[src/rtl/bin_to_bcd_seq_pkg.sv]
// Shared types and constants for the sequential binary-to-BCD converter.
package bin_to_bcd_seq_pkg;

   typedef enum logic [1:0] {
      IDLE  = 2'd0,
      SHIFT = 2'd1,
      DONE  = 2'd2
   } state_t;

   typedef logic [3:0] bcd_digit_t;

   // Active-low seven-segment patterns, bit order g..a.
   localparam logic [6:0] SEG_BLANK = 7'b1111111;
   localparam logic [6:0] SEG_ZERO  = 7'b1000000;

endpackage

[src/rtl/bin_to_bcd_seq_seg7.sv]
// One BCD digit to an active-low seven-segment pattern (g..a); codes 10..15 are blank.
module bcd_seg7_enc
   import bin_to_bcd_seq_pkg::*;
(
   input  bcd_digit_t  bcd_in,
   output logic [6:0]  seg_out
);

   // Pure table decode of one digit
   always_comb begin
      seg_out = SEG_BLANK;
      case (bcd_in)
         4'd0:    seg_out = SEG_ZERO;
         4'd1:    seg_out = 7'b1111001;
         4'd2:    seg_out = 7'b0100100;
         4'd3:    seg_out = 7'b0110000;
         4'd4:    seg_out = 7'b0011001;
         4'd5:    seg_out = 7'b0010010;
         4'd6:    seg_out = 7'b0000010;
         4'd7:    seg_out = 7'b1111000;
         4'd8:    seg_out = 7'b0000000;
         4'd9:    seg_out = 7'b0010000;
         default: seg_out = SEG_BLANK;
      endcase
   end

endmodule

[src/rtl/bin_to_bcd_seq.sv]
// Sequential double-dabble converter: one bit per SHIFT cycle, result
// registered on leaving DONE, plus a per-digit seven-segment decode.
//
// state | meaning
// IDLE  | waiting for start; operand latched on the accepting edge
// SHIFT | one add-3 / shift-left step per cycle, WIDTH cycles total
// DONE  | result copied to bcd_out, done pulses, back to IDLE
module bin_to_bcd_seq
   import bin_to_bcd_seq_pkg::*;
#(
   parameter int WIDTH  = 8,
   parameter int DIGITS = 3
)(
   input  logic                  clk,
   input  logic                  rst_n,
   input  logic                  start,
   input  logic [WIDTH-1:0]      bin_in,
   output logic                  busy,
   output logic                  done,
   output logic [DIGITS*4-1:0]   bcd_out,
   output logic [DIGITS*7-1:0]   seg
);

   localparam int CNT_W = $clog2(WIDTH + 1);

   state_t                 state_q, state_d;
   logic [CNT_W-1:0]       cnt_q, cnt_d;
   logic [WIDTH-1:0]       sh_q, sh_d;
   logic [DIGITS*4-1:0]    work_q, work_d;
   logic [DIGITS*4-1:0]    bcd_q, bcd_d;
   logic                   done_q, done_d;
   logic [DIGITS*4-1:0]    adj;

   // Next-state, datapath step and result capture
   always_comb begin
      state_d = state_q;
      cnt_d   = cnt_q;
      sh_d    = sh_q;
      work_d  = work_q;
      bcd_d   = bcd_q;
      done_d  = 1'b0;

      // Correct every digit that would overflow past 9 once doubled.
      adj = work_q;
      for (int i = 0; i < DIGITS; i++) begin
         if (work_q[i*4 +: 4] >= 4'd5) begin
            adj[i*4 +: 4] = work_q[i*4 +: 4] + 4'd3;
         end
      end

      case (state_q)
         IDLE: begin
            if (start) begin
               sh_d    = bin_in;
               work_d  = '0;
               cnt_d   = CNT_W'(WIDTH);
               state_d = SHIFT;
            end
         end
         SHIFT: begin
            work_d = {adj[DIGITS*4-2:0], sh_q[WIDTH-1]};
            sh_d   = {sh_q[WIDTH-2:0], 1'b0};
            cnt_d  = cnt_q - CNT_W'(1);
            if (cnt_q == CNT_W'(1)) begin
               state_d = DONE;
            end
         end
         DONE: begin
            bcd_d   = work_q;
            done_d  = 1'b1;
            state_d = IDLE;
         end
         default: begin
            state_d = IDLE;
         end
      endcase
   end

   // State and datapath registers
   always_ff @(posedge clk or negedge rst_n) begin
      if (!rst_n) begin
         state_q <= IDLE;
         cnt_q   <= '0;
         sh_q    <= '0;
         work_q  <= '0;
         bcd_q   <= '0;
         done_q  <= 1'b0;
      end else begin
         state_q <= state_d;
         cnt_q   <= cnt_d;
         sh_q    <= sh_d;
         work_q  <= work_d;
         bcd_q   <= bcd_d;
         done_q  <= done_d;
      end
   end

   assign busy    = (state_q != IDLE);
   assign done    = done_q;
   assign bcd_out = bcd_q;

   for (genvar g = 0; g < DIGITS; g++) begin : g_seg
      bcd_seg7_enc u_enc (
         .bcd_in  (bcd_q[g*4 +: 4]),
         .seg_out (seg[g*7 +: 7])
      );
   end

endmodule

[config.mk]
export PLATFORM = ihp-sg13g2
export DESIGN_NAME = bin_to_bcd_seq
export DESIGN_NICKNAME = d
export VERILOG_FILES = /design/src/rtl/bin_to_bcd_seq_pkg.sv /design/src/rtl/bin_to_bcd_seq_seg7.sv /design/src/rtl/bin_to_bcd_seq.sv
export SDC_FILE = /design/constraint.sdc
export NUM_CORES = 1
export LEC_CHECK = 0
export ABC_AREA = 1
export ABC_CLOCK_PERIOD_IN_PS = 1010
export BUFFER_PORTS_ARGS = -buffer_cell sg13g2_buf_4
export CORE_UTILIZATION = 55
export DETAILED_ROUTE_END_ITERATION = 10
export PLACE_DENSITY = 0.81
export SLEW_MARGIN = 20
export SYNTH_ARGS = -nofsm -noshare
export SYNTH_HDL_FRONTEND = slang
export SYNTH_HIERARCHICAL = 1
export SYNTH_SLANG_ARGS = --single-unit
[constraint.sdc]
create_clock -name clk -period 1.01 [get_ports clk]
set_input_delay 0.101 -clock clk [delete_from_list [all_inputs] [get_ports clk]]
set_output_delay 0.101 -clock clk [all_outputs]
set_load 0.02 [all_outputs]
==> run_results.csv, run 1 <==
group,metric,value,unit
status,status,"complete, no violations",
worst_setup_path,startpoint_type,"flip-flop",
pwr,p_comb_frac,0.494,
pwr,leakagePower,165.6,nW
place,numPlacedInstances,329,
pwr,switching_share,0.3545,
grt,first_global_vias,1904,
floorplan,ios,46,
worst_setup_path,slowest_stage,"dfrbpq_2",
worst_setup_path,cpLargestDelayFamily,"simple AND/OR/NAND/NOR gates",
sta,finalHoldViolCount,0,
place,numPortBuffers,45,
clock_network,clockBufferDepth,2,
layout,final_layout_size_suffix_gt1_frac,0.3057,
layout,syn2layout_area_growth,25.61,%
worst_setup_path,cp.required,910,ps
floorplan,core.rowCount,22,
floorplan,die_h,119.6,µm
clock_network,cts_root_buf,"buf_4",
routing,dr_wl_metal3,3.029,mm
yosys,syn_area,0.003939,mm²
yosys,yosysSeqAreaShare,0.4851,
sta,finalSetupViolCount,0,
sta,skew,4.255,ps
run,cap_violations,0,
routing,vias,1937,
pwr,clkPwrFrac,0.079,
clock_network,insertion_delay,220,ps
floorplan,die_area,0.01431,mm²
sta,max_slew.worst_pin.slew,226.6,ps
sta,max-slew-margin-rel,0.9096,
pwr,power_density,1650,mW/mm²
routing,routedWlPerCell,19.31,µm
pwr,ir_drop,11.31,mV
sta,drv_fanout,0,
clock_network,postCtsHoldBufs,0,
floorplan,core_area,0.006985,mm²
clock_network,cts_tree,"built",
grt,grt_overflow,0,
sta,rsz0062_at_grt,"true",
routing,viasPerCell,5.534,
sta,fmax,1028,MHz
routing,drt_pass1_iterations,4,
pwr,pwr-share-seq,0.427,
floorplan,start_util,0.5639,
pwr,switchingPower,2.894,mW
floorplan,n_tap_cell,0,
place,gp_congestion,0.4815,
clock_network,clock_sinks,39,
sta,finalWorstPathRequiredPeriod,973.0,ps
yosys,synth.avg_cell_area,14.43,µm²
place,dpl.hpwl,5.221,mm
grt,track_usage,0.06758,
grt,antenna_found_initial,0,
layout,fill_cells,325,
worst_setup_path,crit_buf_inv,2,
routing,wl_metal2,3.638,mm
worst_setup_path,endpoint_kind,"primary output",
worst_setup_path,crit_type,"reg2out",
worst_setup_path,crit_path_max_fanout,5,
yosys,yosysWarningCount,6,
grt,grt_max_degree,9,
routing,drc,0,
layout,design_area,0.004948,mm²
place,place_area,0.004634,mm²
worst_setup_path,crit_chain,"buf_8 > nand3_1 > nand2_1 > nand2_2 > nand2_2 > buf_8",
routing,wl,6.757,mm
worst_setup_path,max_stage_delay,220,ps
yosys,synth_cell_types,22,
grt,grt_pass1_wl,11.01,mm
yosys,syn_inst,273,
layout,n_antenna_cell,0,
clock_network,htreeDepth,3,
yosys,synth-seq-cells,39,
routing,drtAntennaViolNets,0,
worst_setup_path,crit_arrival,870,ps
routing,drt_iter0_markers,66,
layout,layout.nets,362,
routing,routed-wl-metal4,81,µm
sta,post-route-period-util,0.9634,
clock_network,cts_buffers,9,
floorplan,die_w,119.6,µm
pwr,cell_internal_pwr,5.270,mW
min_path,hp-class,"in2reg",
sta,slew_viol_final,0,
yosys,syn_nets,284,
clock_network,clk_pin_slew_worst_paths,40,ps
layout,fin_cells,350,
## worst min-delay path: cells and delay by family
kind                   cells  cell delay, ps
AOI/OAI and AO/OA          1              60
buffers and inverters      2              90
## cell usage in the layout (no fill, tap or decap)
| cell type | n |
|---|---|
| a21o_1 | 1 |
| nand2_1 | 61 |
| buf_8 | 5 |
| nand3_1 | 18 |
| a22oi_1 | 8 |
| a21oi_1 | 24 |
| inv_4 | 5 |
| buf_4 | 50 |
| nor2_1 | 17 |
| nand3b_1 | 3 |
| buf_2 | 7 |
| inv_1 | 27 |
| dfrbpq_2 | 9 |
| xor2_1 | 2 |
| mux2_1 | 3 |
| dfrbpq_1 | 30 |
| nand2_2 | 18 |
| nor2_2 | 8 |
| inv_2 | 5 |
| o21ai_1 | 22 |
| nand4_1 | 1 |
| buf_1 | 21 |
| xnor2_1 | 3 |
| nand2b_1 | 2 |
## per-stage QoR
step                      hold WS (ps)    util  TNS (ps)  setup WS (ps)  total power [mW]
after floorplan                  198.0       -         0          189.9             5.714
after global placement           281.6  0.6634         0          153.4             7.159
after detailed placement         284.5  0.6634         0          118.0             7.225
after CTS                        47.37  0.6839         0          19.86             7.908
after global routing             46.44  0.7083    -131.5         -29.17             8.711
final                            54.40  0.7083         0          37.01             8.165
## layer usage
metal | global-route usage | vias to the layer above | part of all wire
Metal5 | 0 | - | 0.0010
Metal4 | 0 | 4 | 0.012
Metal3 | 0.1087 | 23 | 0.45
Metal2 | 0.1687 | 842 | 0.54
Metal1 | - | 1068 | -
## registers in the layout (all words and copies together), names as in the netlist
name     flops
bcd_out     12
cnt_q        4
state_q      2
done         1
work_q      12
sh_q         8
## Yosys cell counts
cell | number | area share
nand2_1 | 65 | 0.12
dfrbpq_1 | 39 | 0.49
inv_1 | 26 | 0.036
a21oi_1 | 24 | 0.055
o21ai_1 | 22 | 0.051
nor2_1 | 19 | 0.035
nand3_1 | 18 | 0.041
nand2_2 | 14 | 0.039
a22oi_1 | 8 | 0.022
inv_2 | 6 | 0.011
nor2_2 | 6 | 0.017
buf_2 | 4 | 0.0092
inv_4 | 4 | 0.011
mux2_1 | 3 | 0.014
nand3b_1 | 3 | 0.0097
xnor2_1 | 3 | 0.011
buf_8 | 2 | 0.012
nand2b_1 | 2 | 0.0046
xor2_1 | 2 | 0.0074
a21o_1 | 1 | 0.0032
buf_4 | 1 | 0.0037
nand4_1 | 1 | 0.0028
## kinds of logic (layout without fill, tap and decap cells)
kind of cell    count (synthesis)  count (layout)  share of synthesized area
simple gates                  128             128                     0.2686
xor+xnor                        5               5                    0.01843
flops                          39              39                     0.4851
compound gates                 55              55                     0.1312
buf+inv                        43             120                    0.08292
mux                             3               3                    0.01382
## final cells by class
type	instances	area, µm²	area share
Sequential cell	39	1927	0.3894
Multi-Input combinational cell	191	1724	0.3484
Timing Repair Buffer	74	929.0	0.1878
Inverter	36	232.2	0.04694
Clock buffer	9	130.6	0.02640
Clock inverter	1	5.443	0.001100
## path summary, 6_finish.rpt
path	start	cells past startpoint	slack [ps]	endpoint
setup reg to reg	state_q[0]	5	90	sh_q[6]
hold / removal	bin_in[0]	3	50	sh_q[0]
min in group asynchronous	rst_n	1	90	state_q[1]
setup / recovery	bcd_out[5]	6	40	seg[12]
hold reg to reg	sh_q[0]	2	300	sh_q[0]
max in group asynchronous	rst_n	2	630	bcd_out[0]
## power groups by stage
stage / combinational, mW / clock, mW / sequential (mW)
6_report: 4.03 / 0.647 / 3.49
5_1_grt: 4.43 / 0.717 / 3.56
3_3_place_gp: 3.68 / 0 / 3.48
4_1_cts: 3.75 / 0.667 / 3.49
2_1_floorplan: 2.22 / 0 / 3.50
3_5_place_dp: 3.73 / 0 / 3.50
## repair_timing
item / 4_1_cts / 5_1_grt
endpoints found under the setup margin: 10 / 19
gates resized for setup: 4 / 19
setup buffers: 0 / 11
pin swaps: 0 / 5
Note: power is estimated with default switching activity, not from simulation.
==> inputs of run 2 (changes only) <==
--- a/config.mk
+++ b/config.mk
@@ -7,12 +7,11 @@
 export LEC_CHECK = 0
 export ABC_AREA = 1
 export ABC_CLOCK_PERIOD_IN_PS = 1010
-export BUFFER_PORTS_ARGS = -buffer_cell sg13g2_buf_4
+export BUFFER_PORTS_ARGS = -buffer_cell sg13g2_buf_2
 export CORE_UTILIZATION = 55
 export DETAILED_ROUTE_END_ITERATION = 10
 export PLACE_DENSITY = 0.81
 export SLEW_MARGIN = 20
 export SYNTH_ARGS = -nofsm -noshare
 export SYNTH_HDL_FRONTEND = slang
-export SYNTH_HIERARCHICAL = 1
 export SYNTH_SLANG_ARGS = --single-unit
==> run 2 against run 1 <==
Effect of this change:
- sequential cell count unchanged
- non-clock buffer count rose by 3
- first-iteration DRC count is 50% higher
- clock skew up 1.2 ps
- sequential power rose by 1%
- clock-buffer cell count is the same
- sequential share of layout area rose by 2.6 points
- global-route usage hardly changed
- combinational power fell by 7.7%
- die area fell by 2.4%
- critical path depth decreased by 1
- final area shrank 6.2%
- critical path type unchanged
==> run_results.csv, run 2 <==
group,metric,value,unit
status,status,"complete, no violations",
yosys,yosysWarningCount,1,
clock_network,htreeDepth,3,
floorplan,die_h,118.2,µm
routing,viasPerCell,5.571,
layout,fin_cells,347,
yosys,synth.avg_cell_area,14.25,µm²
yosys,syn_nets,278,
yosys,synth_top_area_cell,"dfrbpq_1",
routing,drt_iter0_markers,99,
yosys,yosysSeqAreaShare,0.5022,
worst_setup_path,crit_chain,"buf_8 > a21oi_2 > inv_1 > o21ai_1 > buf_2",
floorplan,core_area,0.006554,mm²
clock_network,clock_sinks,39,
grt,grt_max_degree,9,
layout,n_antenna_cell,0,
yosys,synth_top_flop_cell,"dfrbpq_1",
place,dpl.hpwl,5.052,mm
layout,syn2layout_area_growth,21.94,%
floorplan,die_area,0.01397,mm²
layout,final_layout_size_suffix_gt1_frac,0.3026,
clock_network,insertion_delay,220,ps
worst_setup_path,slowest_stage,"dfrbpq_2",
worst_setup_path,startpoint_type,"flip-flop",
routing,drtAntennaViolNets,0,
routing,wl,6.840,mm
yosys,syn_inst,267,
place,gp_congestion,0.4885,
sta,rsz0062_at_grt,"true",
routing,drt_pass1_iterations,4,
clock_network,cts_tree,"built",
sta,max_slew.worst_pin.slew,237.8,ps
clock_network,clk_pin_slew_worst_paths,40,ps
sta,setup_tns,0,ps
grt,antenna_found_initial,0,
yosys,synth_common_cells,"72 x nand2_1, 39 x dfrbpq_1, 38 x inv_1",
pwr,ir_drop,17.36,mV
yosys,synth_cell_types,22,
clock_network,clockBufferDepth,2,
layout,final_cell_mix,"67 x nand2_1, 49 x buf_2, 36 x o21ai_1",
worst_setup_path,crit_buf_inv,3,
floorplan,core.rowCount,21,
sta,finalWorstPathRequiredPeriod,977.3,ps
worst_setup_path,crit_path_max_fanout,5,
place,numPortBuffers,45,
sta,fmax,1023,MHz
yosys,synthTopCellsByArea,"dfrbpq_1 50%, nand2_1 14%, o21ai_1 8.6%, inv_1 5.4%, a21oi_1 3.6%",
worst_setup_path,cpLargestDelayFamily,"buffers and inverters",
yosys,yosysMostFrequentCell,"nand2_1",
sta,finalSetupViolCount,0,
sta,max-slew-margin-rel,0.9052,
sta,drv_fanout,0,
grt,first_global_vias,1873,
pwr,power_density,1703,mW/mm²
clock_network,cts_buffers,9,
worst_setup_path,max_stage_delay,220,ps
worst_setup_path,cp.required,910,ps
place,numPlacedInstances,322,
yosys,syn_area,0.003805,mm²
floorplan,die_w,118.2,µm
sta,skew,5.493,ps
grt,grt_overflow,0,
floorplan,start_util,0.5806,
pwr,leakagePower,150.0,nW
worst_setup_path,endpoint_kind,"primary output",
yosys,yosys.area.top_type_share,0.5022,
grt,grt_pass1_wl,10.72,mm
sta,post-route-period-util,0.9676,
layout,final_common_cell,"nand2_1",
sta,finalHoldViolCount,0,
floorplan,n_tap_cell,0,
worst_setup_path,crit_type,"reg2out",
worst_setup_path,crit_arrival,880,ps
grt,track_usage,0.06719,
routing,vias,1933,
clock_network,cts_root_buf,"buf_4",
routing,drc,0,
worst_setup_path,r2r_slack,110,ps
sta,slew_viol_final,0,
routing,routedWlPerCell,19.71,µm
min_path,hp-class,"in2reg",
floorplan,ios,46,
run,cap_violations,0,
layout,layout.nets,359,
yosys,synth-seq-cells,39,
-- run 2: changes by cell type in the layout (fill, tap and decap cells not counted), moves of 3 or more --
| cell | delta |
|---|---|
| nand3_1 | -6 |
| nand2_1 | +6 |
| nor2_1 | -10 |
| a21oi_1 | -12 |
| mux2_1 | -3 |
| buf_2 | +42 |
| o21ai_1 | +14 |
| buf_4 | -40 |
| nand2_2 | -10 |
| a21oi_2 | +8 |
| inv_1 | +5 |
| buf_1 | +3 |
-- run 2: area by class of cell --
class                      instances  area (µm²)
sequential                        39        1927
clock buffer                       9       130.6
fill                             317        1914
inverter                          41       255.8
clock inverter                     1       5.443
multi-input combinational        180        1617
timing repair buffer              77       704.0
-- run 2: final timing paths --
path	startpoint	end	cells after the start
setup / recovery	bcd_out[8]	seg[15]	5
hold / removal	bin_in[0]	sh_q[0]	3
setup reg to reg	state_q[0]	work_q[3]	5
hold reg to reg	sh_q[5]	sh_q[6]	2
max in group asynchronous	rst_n	bcd_out[11]	3
min in group asynchronous	rst_n	cnt_q[1]	1
-- run 2: timing repair --
action,CTS,global route
setup buffers,0,15
resized for setup,11,23
hold buffers,0,0
endpoints found under the setup margin,14,22
pin swaps,0,6
-- run 2: per-stage QoR --
| stage | total power [mW] | cell area (µm²) | hold slack, ps | setup slack (ps) | util |
|---|---|---|---|---|---|
| after floorplan | 5.807 | 3805 | 198.0 | 208.4 | - |
| after detailed placement | 6.879 | 4251 | 285.0 | 91.15 | 0.6487 |
| after global routing | 8.435 | 4639 | 42.13 | -39.28 | 0.7079 |
| after global placement | 6.779 | 4251 | 280.5 | 134.4 | 0.6487 |
| final | 7.903 | 4639 | 54.95 | 32.73 | 0.7079 |
| after CTS | 7.611 | 4425 | 42.36 | -11.62 | 0.6752 |
-- run 2: metal layers --
| layer | share of wire | wire length [µm] | GRT usage | up-vias |
|---|---|---|---|---|
| Metal5 | 0 | 0 | 0 | - |
| Metal1 | - | - | - | 1055 |
| Metal2 | 0.48 | 3305 | 0.1504 | 836 |
| Metal4 | 0.035 | 238 | 0 | 0 |
| Metal3 | 0.48 | 3297 | 0.1214 | 42 |
-- run 2: kinds of logic after synthesis --
group	after synthesis	share of synthesized area
AO/OA/AOI/OAI	63	0.1606
XOR/XNOR	3	0.01145
buffers and inverters	48	0.08775
flip-flops	39	0.5022
AND/OR/NAND/NOR	114	0.2380
-- run 2: worst min-delay path, cell delays in order --
cell and delay, ps:
buf_2 60, inv_1 30, o21ai_1 60
-- run 2: power breakdown --
| group | internal, mW | switching [mW] |
|---|---|---|
| sequential | 3.12 | 0.410 |
| clock | 0.329 | 0.321 |
| combinational | 1.51 | 2.21 |
==> inputs of run 3 (changes only) <==
--- a/config.mk
+++ b/config.mk
@@ -11,6 +11,7 @@
 export CORE_UTILIZATION = 55
 export DETAILED_ROUTE_END_ITERATION = 10
 export PLACE_DENSITY = 0.81
+export SETUP_SLACK_MARGIN = 0.4
 export SLEW_MARGIN = 20
 export SYNTH_ARGS = -nofsm -noshare
 export SYNTH_HDL_FRONTEND = slang
==> run 3 against run 2 <==
Effect of this change:
- sequential cell count stayed put
- first-iteration DRC count grew to 2.7 times the previous value
- register-to-register slack worse by 20 ps
- sequential power grew 5.9%
- worst hold slack better by 5.8 ps
- non-clock buffer count increased by 53
- the run now ends with setup timing unresolved
- clock-buffer cell count rose by 6
- cell count rose by 17%
- routed wire length increased by 98%
- setup slack lost 96 ps
- global-route usage rose by 2.1 points
- via count rose by 42%
- largest power group unchanged
==> run_results.csv, run 3 (same netlist as run 2, synthesis figures left out) <==
group,metric,value,unit
routing,vias,2743,
sta,finalHoldViolCount,0,
min_path,hp-class,"in2reg",
floorplan,core_area,0.006554,mm²
worst_setup_path,startpoint_type,"flip-flop",
worst_setup_path,endpoint_kind,"primary output",
worst_setup_path,timing.critical_path.mode_cell,"nor2_2",
sta,finalSetupViolCount,10,
pwr,leakagePower,112.7,nW
place,numPlacedInstances,322,
clock_network,cts_root_buf,"buf_4",
grt,antenna_found_initial,0,
sta,whs,60.76,ps
worst_setup_path,max_stage_delay,250,ps
clock_network,clockBufferDepth,2,
worst_setup_path,slowest_stage,"dfrbpq_2",
worst_setup_path,crit_arrival,970,ps
sta,rsz0062_at_grt,"true",
grt,first_global_vias,2141,
place,numPortBuffers,45,
routing,drt_iter0_markers,263,
sta,skew,8.209,ps
place,dp_slack,50.55,ps
sta,max-slew-margin-rel,0.9018,
floorplan,start_util,0.5806,
grt,grt_max_degree,9,
worst_setup_path,reg2reg_from,"state_q[0]",
routing,drtAntennaViolNets,0,
layout,fill_cells,66,
worst_setup_path,r2r_cells,6,
sta,setup_tns,-157.1,ps
worst_setup_path,cp.required,910,ps
floorplan,n_tap_cell,0,
clock_network,postCtsHoldBufs,0,
routing,drt_pass1_iterations,5,
pwr,power_density,1850,mW/mm²
worst_setup_path,crit_type,"reg2out",
sta,post-route-period-util,1.063,
grt,grt_overflow,0,
floorplan,die_w,118.2,µm
min_path,worstHoldStart,"bin_in[3]",
layout,final_layout_size_suffix_gt1_frac,0.5985,
grt,grt_pass1_wl,13.83,mm
run,cap_violations,0,
clock_network,htreeDepth,3,
floorplan,core.rowCount,21,
layout,final_common_cell,"nand2_2",
routing,viasPerCell,6.756,
clock_network,insertion_delay,230,ps
layout,n_antenna_cell,0,
routing,routedWlPerCell,33.31,µm
clock_network,cts_buffers,9,
routing,wl,13.53,mm
worst_setup_path,crit_chain,"nor2_2 > nor2_2 > inv_2 > o21ai_1 > buf_2",
pwr,ir_drop,19.09,mV
sta,finalWorstPathRequiredPeriod,1074,ps
place,dpl.hpwl,5.082,mm
sta,drv_fanout,0,
min_path,hold_depth,3,
worst_setup_path,crit_path_max_fanout,5,
clock_network,cts_tree,"built",
grt,track_usage,0.08799,
layout,fin_cells,406,
layout,layout.nets,412,
clock_network,clock_sinks,39,
sta,fmax,931.3,MHz
sta,finalWorstSetupSlack,-63.77,ps
place,gp_congestion,0.4709,
floorplan,die_area,0.01397,mm²
layout,syn2layout_area_growth,67.91,%
floorplan,ios,46,
sta,slew_viol_final,0,
worst_setup_path,crit_start,"bcd_out[1]",
status,violations,"setup timing",
floorplan,die_h,118.2,µm
routing,drc,0,
clock_network,clk_pin_slew_worst_paths,50,ps
sta,max_slew.worst_pin.slew,246.3,ps
layout,final_cell_mix,"61 x nand2_2, 47 x buf_1, 41 x buf_2",
status,status,"complete, but fails checks",
run 3: worst max-delay path: cells and delay by family, from the launching register on:
kind | cells | cell delay [ps]
buf+inv | 2 | 200
flops | 1 | 250
compound gates | 1 | 140
simple gates | 2 | 160
run 3: area by class of cell:
| type | instances | area (µm²) | area share |
|---|---|---|---|
| clock buffers | 15 | 174.2 | 0.02726 |
| clock inverters | 1 | 5.443 | 0.0008520 |
| flip-flops and latches | 39 | 1956 | 0.3062 |
| repair buffers | 130 | 2032 | 0.3181 |
| multi-input cells | 180 | 1901 | 0.2976 |
| inverters | 41 | 319.3 | 0.04999 |
run 3: through the flow:
| stage | utilization | total power [mW] | area (µm²) |
|---|---|---|---|
| after detailed placement | 0.6786 | 7.199 | 4447 |
| after floorplan | - | 6.146 | 4015 |
| after global routing | 0.9748 | 12.28 | 6389 |
| final | 0.9748 | 11.82 | 6389 |
| after global placement | 0.6786 | 7.090 | 4447 |
| after CTS | 0.8458 | 9.461 | 5543 |
run 3: repair_timing:
action                                 4_1_cts  5_1_grt
endpoints found under the hold margin        0        0
setup endpoints to repair                   71       73
resized for setup                           89       77
pin swaps                                   29       26
setup buffers                               48       20
run 3: worst paths after layout:
| check | slack [ps] | end |
|---|---|---|
| min reg2reg | 310 | sh_q[6] |
| min | 60 | sh_q[3] |
| max reg2reg | 90 | bcd_out[3] |
| min in group asynchronous | 110 | sh_q[1] |
| max in group asynchronous | 580 | bcd_out[0] |
| max | -60 | seg[5] |
run 3: where the power goes:
part	switching (mW)	internal, mW
combinational	3.59	3.67
sequential	0.569	3.17
clock	0.424	0.398
total	4.58	7.24
run 3: metal layers:
| layer | track usage | vias up | routed length (µm) |
|---|---|---|---|
| Metal1 | - | 1167 | - |
| Metal2 | 0.2532 | 1319 | 6649 |
| Metal3 | 0.1163 | 255 | 4804 |
| Metal5 | 0 | - | 18 |
| Metal4 | 0.0006835 | 2 | 2052 |
